### src/rtl/binary_div_pkg.sv
// Shared definitions for the 2*DW / DW unsigned restoring divider.
//   DW_DEF  : default divisor/remainder width (dividend/quotient are 2*DW_DEF)
//   state_t : FSM encoding (IDLE=0, RUN=1, DONE=2)
//   DBZ_Q   : quotient reported on divide-by-zero (all ones) at the default width
package binary_div_pkg;

    localparam int DW_DEF = 11;

    typedef enum logic [1:0] {
        S_IDLE = 2'd0,
        S_RUN  = 2'd1,
        S_DONE = 2'd2
    } state_t;

    localparam logic [2*DW_DEF-1:0] DBZ_Q = '1;

endpackage

### src/rtl/binary_div_step.sv
// One combinational restoring-division step.
//   pr_in  : partial remainder entering the step (always < d)
//   n_bit  : next dividend bit, MSB first
//   d      : divisor
//   pr_out : partial remainder after optional subtract (< d)
//   qbit   : quotient bit produced by this step
module binary_div_step
    import binary_div_pkg::*;
#(
    parameter int DW = DW_DEF
) (
    input  logic [DW-1:0] pr_in,
    input  logic          n_bit,
    input  logic [DW-1:0] d,
    output logic [DW-1:0] pr_out,
    output logic          qbit
);

    // Shifted remainder needs one extra bit before the compare.
    logic [DW:0] sh;
    logic [DW:0] diff;

    always_comb begin
        sh     = {pr_in, n_bit};
        diff   = sh - {1'b0, d};
        qbit   = (sh >= {1'b0, d});
        // After a successful subtract the result is < d, so DW bits suffice.
        pr_out = qbit ? diff[DW-1:0] : sh[DW-1:0];
    end

endmodule

### src/rtl/binary_div_22_11_uni.sv
// Unsigned sequential radix-2 restoring divider, 2*DW-bit dividend by DW-bit
// divisor, one quotient bit per enabled clock edge.
//   clk, rst (sync, active-high), en (clock enable)
//   start, N, D : request and operands, accepted in IDLE/DONE
//   Q, R        : quotient / remainder, stable from done until next accept
//   busy, done  : iterating flag, one-enabled-edge completion pulse
//   dbz         : divide-by-zero flag (Q=all ones, R=0)
//   chk_err     : Q*D+R != N mismatch flag
// Optional feature: define BINARY_DIV_SELFCHECK_EN to build the Q*D+R check;
// otherwise chk_err is tied low and no multiplier exists.
module binary_div_22_11_uni
    import binary_div_pkg::*;
#(
    parameter int DW = DW_DEF,
    parameter int CW = 5
) (
    input  logic            clk,
    input  logic            rst,
    input  logic            en,
    input  logic            start,
    input  logic [2*DW-1:0] N,
    input  logic [DW-1:0]   D,
    output logic [2*DW-1:0] Q,
    output logic [DW-1:0]   R,
    output logic            busy,
    output logic            done,
    output logic            dbz,
    output logic            chk_err
);

    state_t          state_q;
    logic [CW-1:0]   cnt_q;
    logic [2*DW-1:0] n_q;     // dividend, shifted left; MSB feeds each step
    logic [DW-1:0]   d_q;
    logic [2*DW-1:0] q_q;
    logic [DW-1:0]   pr_q;
    logic            busy_q, done_q, dbz_q;

    logic [DW-1:0]   pr_d;
    logic            qbit;
    logic [2*DW-1:0] q_d;
    logic            accept;
    logic            last_step;

    binary_div_step #(.DW(DW)) u_step (
        .pr_in  (pr_q),
        .n_bit  (n_q[2*DW-1]),
        .d      (d_q),
        .pr_out (pr_d),
        .qbit   (qbit)
    );

    assign q_d       = {q_q[2*DW-2:0], qbit};
    assign accept    = start && (state_q == S_IDLE || state_q == S_DONE);
    assign last_step = (state_q == S_RUN) && (cnt_q == '0);

    always_ff @(posedge clk) begin
        if (rst) begin
            state_q <= S_IDLE;
            cnt_q   <= '0;
            n_q     <= '0;
            d_q     <= '0;
            q_q     <= '0;
            pr_q    <= '0;
            busy_q  <= 1'b0;
            done_q  <= 1'b0;
            dbz_q   <= 1'b0;
        end else if (en) begin
            done_q <= 1'b0;
            unique case (state_q)
                S_IDLE, S_DONE: begin
                    if (start) begin
                        n_q   <= N;
                        d_q   <= D;
                        pr_q  <= '0;
                        cnt_q <= CW'(2*DW-1);
                        if (D == '0) begin
                            // Divide-by-zero short-circuits straight to DONE.
                            state_q <= S_DONE;
                            q_q     <= '1;
                            dbz_q   <= 1'b1;
                            done_q  <= 1'b1;
                            busy_q  <= 1'b0;
                        end else begin
                            state_q <= S_RUN;
                            q_q     <= '0;
                            dbz_q   <= 1'b0;
                            busy_q  <= 1'b1;
                        end
                    end else begin
                        state_q <= S_IDLE;
                    end
                end
                S_RUN: begin
                    n_q  <= n_q << 1;
                    q_q  <= q_d;
                    pr_q <= pr_d;
                    if (cnt_q == '0) begin
                        state_q <= S_DONE;
                        busy_q  <= 1'b0;
                        done_q  <= 1'b1;
                    end else begin
                        cnt_q <= cnt_q - 1'b1;
                    end
                end
                default: state_q <= S_IDLE;
            endcase
        end
    end

`ifdef BINARY_DIV_SELFCHECK_EN
    // Original dividend is kept because n_q is consumed by the shifting.
    logic [2*DW-1:0] nlat_q;
    logic            chk_q;
    logic [3*DW-1:0] recon;

    // Reconstruct from the values about to be registered on the final step.
    assign recon = (3*DW)'(q_d) * (3*DW)'(d_q) + (3*DW)'(pr_d);

    always_ff @(posedge clk) begin
        if (rst) begin
            nlat_q <= '0;
            chk_q  <= 1'b0;
        end else if (en) begin
            if (accept) begin
                nlat_q <= N;
                chk_q  <= 1'b0;
            end else if (last_step) begin
                chk_q  <= (recon != (3*DW)'(nlat_q));
            end
        end
    end

    assign chk_err = chk_q;
`else
    assign chk_err = 1'b0;
`endif

    assign Q    = q_q;
    assign R    = pr_q;
    assign busy = busy_q;
    assign done = done_q;
    assign dbz  = dbz_q;

endmodule
### config.mk
export PLATFORM = ihp-sg13g2
export DESIGN_NAME = binary_div_22_11_uni
export DESIGN_NICKNAME = d
export VERILOG_FILES = /design/src/rtl/binary_div_pkg.sv /design/src/rtl/binary_div_step.sv /design/src/rtl/binary_div_22_11_uni.sv
export SDC_FILE = /design/constraint.sdc
export NUM_CORES = 1
export LEC_CHECK = 0
export BUFFER_PORTS_ARGS = -buffer_cell sg13g2_buf_2
export CAP_MARGIN = 10
export CORE_ASPECT_RATIO = 1.5
export CORE_MARGIN = 20
export CORE_UTILIZATION = 61
export DETAILED_ROUTE_END_ITERATION = 10
export GPL_ROUTABILITY_DRIVEN = 0
export PLACE_DENSITY = 0.91
export SETUP_SLACK_MARGIN = 0.4
export SLEW_MARGIN = 20
export SYNTH_ARGS = -nofsm -noshare
export SYNTH_HDL_FRONTEND = slang
export SYNTH_SLANG_ARGS = --single-unit
export TNS_END_PERCENT = 20
### constraint.sdc
create_clock -name clk -period 4.6 [get_ports clk]
set_input_delay 0.46 -clock clk [delete_from_list [all_inputs] [get_ports clk]]
set_output_delay 0.46 -clock clk [all_outputs]
set_load 0.02 [all_outputs]
# Yosys cells after proc, flatten, opt, wreduce, memory -nomap -nowiden
# Index checks and enable logic that the tools add are counted.
[classes] n_reduce_logical=10 mux=23 eq_ne=5 magnitude_cmp=1 n_addsub=2
[op_table] op="case mux 22 bit (2 select lines)" count=2
[op_table] op="two-way mux 22 bit" count=3
[op_table] op="two-way mux 11 bit" count=2
[op_table] op="case mux 11 bit (2 select lines)" count=1
[op_table] op=">= comparator 12 x 11 -> 1 bit" count=1
[op_table] op="logical NOT 11 bit" count=1
[op_table] op="subtractor 11 bit" count=1
[op_table] op="two-way mux 5 bit" count=2
[op_table] op="case mux 5 bit (2 select lines)" count=1
[op_table] op="AND reduction 4 bit" count=2
[op_table] op="two-way mux 1 bit" count=6
[op_table] op="two-way mux 2 bit" count=3
[op_table] op="AND reduction 3 bit" count=2
[op_table] op="logical NOT 5 bit" count=1
[op_table] op="subtractor 5 x 1 -> 5 bit, second input constant" count=1
[op_table] op="!= test 2 bit, second input constant" count=2
[op_table] op="case mux 1 bit (2 select lines)" count=2
[op_table] op="case mux 2 bit (2 select lines)" count=1
[op_table] op="== test 2 x 1 -> 1 bit, second input constant" count=1
[op_table] op="== test 2 bit, second input constant" count=1
[op_table] op="logical NOT 2 bit" count=1
[op_table] op="!= test 2 x 1 -> 1 bit, second input constant" count=1
[op_table] op="AND reduction 2 bit" count=1
[op_table] op="nonzero test 2 bit" count=1
[op_table] op="OR reduction 2 bit" count=1
[word_totals] inputBits=37 reg_bits=76 out_inout_bits=37

# Depth between registers and ports, before layout
# Gate-level depths: netlist of run 1.
[logic_depth] depth_word=4 ltp_mapped=11

# Hierarchy
# A second synthesis of run 1 with hierarchy kept.
[hier_totals] hier_cells=466 area_unflattened_um2=7594.5
[modules_own_cells] mod="binary_div_22_11_uni" seq_area_each_um2=3723.1 instances=1 area_each_um2=6522.3 cells_each=371
[modules_own_cells] mod="binary_div_step" seq_area_each_um2=0.0 instances=1 area_each_um2=1072.2 cells_each=95

# Least setup slack after synthesis of run 1
# No wires, ideal clock.
[synth_path] path_type="register to register" start="register d_q[1]" end="register pr_q[10] (netlist: R[10])" setup_ps=120 slack_ps=2836 arrival_time_ps=1644 period_less_slack_ps=1764 path_stages_with_launch=11 t_required_ps=4480 path_cell_list="dfrbpq_1 > nand3b_1 > and3_2 > or3_2 > a221oi_1 > nand3b_1 > o21ai_1 > a221oi_1 > xnor2_1 > mux2_1 > a21oi_2"
[synth_between] elab_chain_cells=3 word_cells_on_any_way=4 cone_classes="add/sub: 1; order compare: 1; mux: 2"
[synth_lines] element="from (decl)" line_no="binary_div_22_11_uni.sv:34" rtl="logic [DW-1:0] d_q;"
[synth_lines] element="from (signal assigned)" line_no="binary_div_22_11_uni.sv:62" rtl="d_q <= '0;"
[synth_lines] element="from (signal assigned)" line_no="binary_div_22_11_uni.sv:74" rtl="d_q <= D;"
[synth_lines] element="subtractor 11 bit or >= comparator 12 x 11 -> 1 bit (tied branches)" line_no="binary_div_step.sv:25, binary_div_step.sv:26"
[synth_lines] element="two-way mux 11 bit (*)" line_no="binary_div_step.sv:28" rtl="pr_out = qbit ? diff[DW-1:0] : sh[DW-1:0];"
[synth_lines] element="case mux 11 bit (2 select lines) (*)" line_no="binary_div_22_11_uni.sv:70" rtl="unique case (state_q)"
[synth_lines] element="to (signal assigned)" line_no="binary_div_22_11_uni.sv:97" rtl="pr_q <= pr_d;"
[synth_lines] element="to (decl)" line_no="binary_div_22_11_uni.sv:36" rtl="logic [DW-1:0] pr_q;"
# Every way passes the cells marked *; elsewhere a longest branch is shown, timed or not.
# A chain may end at the register's enable or synchronous reset.

# Final worst setup path of run 1
# Same ends and word-level chain as after synthesis.

==> impl_metrics.yaml, run 1 <==
setup_path:
  critPathTopFamily: "compound AO/OA/AOI/OAI gates"
  start_kind: "flop"
  critPathMaxFanout: 5
  cp_slowest_cell: "a221oi_1"
  crit_required_ps: 4800
  path_cells: "nand3b_1 -> and3_2 -> or3_2 -> a221oi_1 -> nand3b_1 -> o21ai_1 -> a221oi_1 -> xnor2_1 -> mux2_1 -> a21oi_2"
  critPathMaxStageDelay_ps: 260
  setup.worst_path.end_class: "flop"
  arrival_ps: 2260
  critPathBufInv: 0
  critical_path_class: "flop to flop"
route:
  drc: 0
  topRoutingLayerUsed: "Metal5"
  postRouteAntennaNets: 0
  viasPerCell: 6.02
  dr_wl_metal4_um: 894
  num_vias: 3710
  wl_per_cell_um: 24.0
  drtIter0Drc: 274
  drt_wl_total_mm: 14.8
  metal2Wirelength_mm: 8.36
  drtPass1Iterations: 5
  routed-wl-metal3_mm: 5.53
synthesis:
  yosysSeqAreaShare: 0.523
  ys.warnings.count: 1
  avgSynthCellArea_um2: 16.0
  yosys.area.top_type: "dfrbpq_1"
  synth_comb_area_leader: "compound AO/OA/AOI/OAI gates"
  synth_flop_cell: "dfrbpq_1"
  synth_mux_area_frac: 0.00255
  synthCells: 444
  ys_top_cells_by_area: "dfrbpq_1, a21oi_1, nand2_1, a22oi_1, o21ai_1"
  synthSimpleGateAreaFrac: 0.178
  ys_ff_latch: 76
  ys_types: 32
  synth_top_area_share: 0.523
  synth_compound_area_frac: 0.209
  synth_xor_area_frac: 0.0306
  syn-cell-area_mm2: 0.00712
die:
  taps: 0
  fp.dieH_um: 172
  pin_count: 74
  initial_utilization: 0.631
  dieWidth_um: 128
  row_count: 34
  core_mm2: 0.0113
  die_area_mm2: 0.0221
cts:
  cts_root_buf: "buf_4"
  clock_sinks: 76
  cts_tree: "done"
  cts_buffers: 17
  cts_max_path_buffers: 2
  cts_setup_buffers: 0
  htreeDepth: 4
  cts_resized: 0
  path_clk_slew_ps: 30
  clock_latency_ps: 330
  cts_hold_repair.buffers: 0
global_routing:
  grt_remaining_overflow: 0
  track_usage: 0.0951
  grt_pass1_vias: 3528
  grt_max_degree: 17
  antenna_found_initial: 0
  grt_pass1_wl_mm: 23.2
sta:
  timing.fmax_mhz: 486
  slew_viol_final: 0
  tns_ps: 0
  drv_fanout: 1
  relSlewSlack: 0.874
  worst_pin_slew_ps: 315
  rsz0062_at_grt: "false"
  finalHoldViolCount: 0
  fin_skew_ps: 3.46
  final.setup.worst_slack_ps: 2540
  fin_crit_sh: 0.447
  period_minus_slack_ps: 2060
  setup_viol: 0
layout:
  drive_above_1_share: 0.153
  antennaDiodeCount: 0
  fin_area_mm2: 0.00869
  nFillCells: 473
  regArea_mm2: 0.00372
  syn2layout_area_growth_pct: 22.0
  final_util: 0.770
  nets: 651
  multi_input_area_mm2: 0.00299
placed_design:
  portBuffers: 72
  post_dp_cell_area_mm2: 0.00827
  pre_cts_ws_ps: 2600
  dpl.hpwl_mm: 11.6
min_path:
  min_path_type: "flop to flop"
outcome:
  status: "complete, but fails checks"
  violations: "fanout limit"
pwr:
  p_per_area_mw_per_mm2: 174
  static-leakage-power_uw: 0.214
  irDropWorstVdd_mv: 1.85
job:
  maxCapViolCount: 0
-- tightest hold or removal path, cell delays in order (launching register included) --
cell and delay [ps]:
dfrbpq_1 180, a21oi_1 50, nor2_1 40
-- final timing paths --
| kind | depth (start not counted) | start | slack, ps | end |
|---|---|---|---|---|
| worst max-delay path | 10 | d_q[1]$_SDFFE_PP0P_ | 2540 | R[10]$_SDFFE_PP0P_ |
| worst min-delay path | 2 | busy$_SDFFE_PP0P_ | 290 | busy$_SDFFE_PP0P_ |
| worst max register to register | 10 | d_q[1]$_SDFFE_PP0P_ | 2540 | R[10]$_SDFFE_PP0P_ |
| worst min register to register | 2 | busy$_SDFFE_PP0P_ | 290 | busy$_SDFFE_PP0P_ |
-- per-stage QoR --
step                      instances  total power [uW]  hold slack, ps
after global routing            616              1570             276
after detailed placement        595              1080             280
after CTS                       616              1520             282
after floorplan                 519              1040             278
final                           616              1520             290
after global placement          595              1080             280
-- per-layer routing --
metal | global-route usage | vias up
Metal5 | 0 | -
Metal4 | 0.00237 | 2
Metal3 | 0.122 | 146
Metal2 | 0.275 | 1673
Metal1 | - | 1889
-- placed cells by master (no fill, tap or decap), types with 3 or more instances in the layout --
cell type	count
a22oi_1	44
nand3b_1	6
nor2_1	22
dfrbpq_1	76
xnor2_1	7
buf_2	72
nand3_1	11
nand2b_1	10
nor4_1	4
nor2b_1	7
o21ai_1	22
buf_8	16
xor2_1	8
nand2_1	75
a21o_1	3
nor3_1	8
and2_1	3
inv_1	21
a21oi_1	72
buf_1	35
a221oi_1	7
tiehi	76
-- flip-flops by register name, indices dropped and copies added, names as in the netlist --
| name | flops |
|---|---|
| busy | 1 |
| Q | 22 |
| n_q | 22 |
| cnt_q | 5 |
| d_q | 11 |
| state_q | 2 |
| dbz | 1 |
| done | 1 |
| R | 11 |
-- cell type report --
cell class,instances,share of cell area
repair buffers,107,0.104
inverters,17,0.0107
multi-input cells,318,0.344
flip-flops and latches,76,0.429
tie cells,77,0.0643
clock buffers,17,0.0451
clock inverters,4,0.00251
-- power by group --
| part | switching [uW] | internal, uW | total (uW) |
|---|---|---|---|
| sequential | 12.1 | 923 | 935 |
| combinational | 91.1 | 53.4 | 145 |
| clock | 172 | 264 | 436 |
| total | 275 | 1240 | 1520 |
-- synth_stat cells (all sizes together), types with 6 or more instances --
cell type,number
xnor2,7
nand3,11
a221oi,7
nand2b,10
xor2,8
o21ai,22
nor3,9
dfrbpq,76
nor2,22
buf,31
a22oi,44
nand2,75
nand3b,6
inv,17
a21oi,73
nor2b,8
-- cell families (layout without fill, tap and decap cells) --
kind of cell / after synthesis / in the layout
xor gates and xnor gates: 15 / 15
AOI/OAI and AO/OA: 149 / 149
buffers and inverters: 48 / 145
other: 2 / 77
muxes: 1 / 1
DFF: 76 / 76
and+or+nand+nor: 153 / 153
(Power assumes the default switching activity.)
==> run 2: changes to the inputs <==
CORE_UTILIZATION = 51   (was 61)
PLACE_DENSITY = 0.81   (was 0.91)
clock period = 1.67 ns   (was 4.6 ns; I/O delays follow)
==> run 2 against run 1 <==
The run ends with fanout limit, setup timing unresolved; critical endpoint is now R[2]$_SDFFE_PP0P_; utilization fell by 4.8 points; register-to-register slack got worse by 2800 ps; sequential power rose to 2.7 times the previous value; largest power group unchanged.
==> impl_metrics.yaml, run 2 (same netlist as run 1, synthesis figures left out) <==
sta:
  period_minus_slack_ps: 1920
  drv_fanout: 1
  fin_skew_ps: 11.8
  timing.fmax_mhz: 522
  worst_pin_slew_ps: 298
  relSlewSlack: 0.881
  rsz0062_at_grt: "true"
  finalHoldViolCount: 0
  slew_viol_final: 0
  final.setup.worst_slack_ps: -245
  setup_viol: 12
  fin_crit_sh: 1.15
layout:
  nets: 708
  syn2layout_area_growth_pct: 36.1
  drive_above_1_share: 0.203
  nFillCells: 637
  instances_no_fill: 684
  layout_common_cells: "buf_2, tiehi, buf_1, dfrbpq_1"
  antennaDiodeCount: 0
  mostFrequentLayoutCell: "buf_2"
  final_util: 0.722
die:
  taps: 0
  die_area_mm2: 0.0252
  initial_utilization: 0.530
  dieWidth_um: 136
  pin_count: 74
  core_mm2: 0.0134
  fp.dieH_um: 185
  row_count: 37
setup_path:
  r2r-start: "n_q[21]$_SDFFE_PP0P_"
  crit_required_ps: 1830
  reg2reg_slack_ps: -250
  path_cells: "nand3b_1 -> buf_1 -> buf_1 -> buf_1 -> buf_1 -> buf_2 -> buf_2 -> buf_1 -> buf_1 -> buf_1 -> buf_1 -> buf_1 -> buf_2 -> buf_1 -> buf_1 -> buf_1 -> buf_1 -> nand2_1 -> o21ai_1 -> xnor2_1 -> nand2_1 -> xor2_1 -> o21ai_1"
  critPathBufInv: 16
  setup.worst_path.end_class: "flop"
  cp_slowest_cell: "dfrbpq_2"
  r2r_end: "R[2]$_SDFFE_PP0P_"
  start_kind: "flop"
  critPathMaxFanout: 2
  critPathTopFamily: "buffers and inverters"
  arrival_ps: 2080
  r2r_cells: 23
  critPathMaxStageDelay_ps: 180
  cpMostUsedCell: "buf_1"
  critical_path_class: "flop to flop"
route:
  drtIter0Drc: 264
  postRouteAntennaNets: 0
  drt_wl_total_mm: 15.3
  drtPass1Iterations: 4
  wl_per_cell_um: 22.3
  viasPerCell: 5.68
  num_vias: 3885
  drc: 0
pwr:
  pwr-share-comb: 0.096
  p_per_area_mw_per_mm2: 537
  switchingPower_uw: 927
  pwr-share-clk: 0.409
  p_int_uw: 4270
  seq_power_share: 0.495
  static-leakage-power_uw: 0.293
  irDropWorstVdd_mv: 4.37
  switching_share: 0.178
min_path:
  hp-start: "D[6]"
  min_to: "d_q[6]$_SDFFE_PP0P_"
  hold_depth: 3
  min_path_type: "input port to flop"
outcome:
  status: "complete, but fails checks"
  violations: "fanout limit, setup timing"
global_routing:
  track_usage: 0.0847
  grt_max_degree: 17
  grt_pass1_vias: 3809
  busiest_layer: "Metal2"
  metal4_usage: 0.00257
  grtUsagemetal2: 0.227
  use_metal3: 0.120
  grt_remaining_overflow: 0
  grt_pass1_wl_mm: 23.6
  antenna_found_initial: 0
job:
  maxCapViolCount: 0
placed_design:
  portBuffers: 72
  dpl.hpwl_mm: 11.5
  dpl.cell_count: 628
cts:
  htreeDepth: 4
  path_clk_slew_ps: 30
  clock_sinks: 76
  cts_hold_repair.buffers: 0
  cts_root_buf: "buf_8"
  cts_buffers: 17
  clock_latency_ps: 300
  cts_tree: "done"
  cts_max_path_buffers: 2
==> run 2: cell types whose count changed in the layout (fill, tap and decap cells not counted), sizes merged <==
cell  before  now
buf      124  192
==> run 2: metal layers <==
layer | up-vias | wire, um
Metal2 | 1752 | 8410
Metal1 | 2013 | -
Metal4 | 2 | 811
Metal3 | 118 | 6030
Metal5 | - | 10
==> run 2: power by group through the flow <==
stage	logic (uW)	clock network, uW	registers [uW]
global placement	407	0	2590
floorplan	279	0	2600
finish	498	2130	2570
global route	544	2240	2580
CTS	451	2160	2570
detailed placement	418	0	2600
==> run 2: cell type report <==
class                           instances  area (um2)  share of cell area
Sequential cell                        76        3730               0.385
Multi-Input combinational cell        318        3050               0.315
Clock inverter                          4        21.8             0.00225
Timing Repair Buffer                  164        1410               0.145
Clock buffer                           28         829              0.0855
Inverter                               17        92.5             0.00955
Tie cell                               77         559              0.0577
==> run 2: worst max path at each step <==
| stage | depth (start not counted) | endpoint | from |
|---|---|---|---|
| 6_report | 23 | R[2]$_SDFFE_PP0P_ | n_q[21]$_SDFFE_PP0P_ |
| 5_1_grt | 23 | R[2]$_SDFFE_PP0P_ | n_q[21]$_SDFFE_PP0P_ |
| 4_1_cts | 11 | R[10]$_SDFFE_PP0P_ | n_q[21]$_SDFFE_PP0P_ |
| 3_5_place_dp | 10 | R[10]$_SDFFE_PP0P_ | d_q[0]$_SDFFE_PP0P_ |
| 3_3_place_gp | 10 | R[10]$_SDFFE_PP0P_ | n_q[21]$_SDFFE_PP0P_ |
| 2_1_floorplan | 10 | R[10]$_SDFFE_PP0P_ | n_q[21]$_SDFFE_PP0P_ |
==> run 2: through the flow <==
stage / hold WS [ps] / setup TNS (ps) / total power (uW) / worst slack [ps] / area, um2
floorplan: 268 / -31.8 / 2880 / -31.8 / 7670
CTS: 40.6 / -580 / 5190 / -145 / 9570
finish: 54.5 / -1410 / 5200 / -245 / 9690
global placement: 285 / -140 / 3000 / -93.2 / 8530
detailed placement: 288 / -605 / 3010 / -214 / 8530
global route: 22.3 / -3110 / 5360 / -363 / 9690
==> run 2: what timing repair did <==
| action | 4_1_cts | 5_1_grt |
|---|---|---|
| endpoints found under the setup margin | 21 | 51 |
| pin swaps | 10 | 10 |
| resized for setup | 12 | 27 |
| setup buffers | 19 | 5 |
==> run 2: worst min-delay path: stages <==
cell and delay (ps):
buf_2 60, nand2_1 30, a21oi_1 50
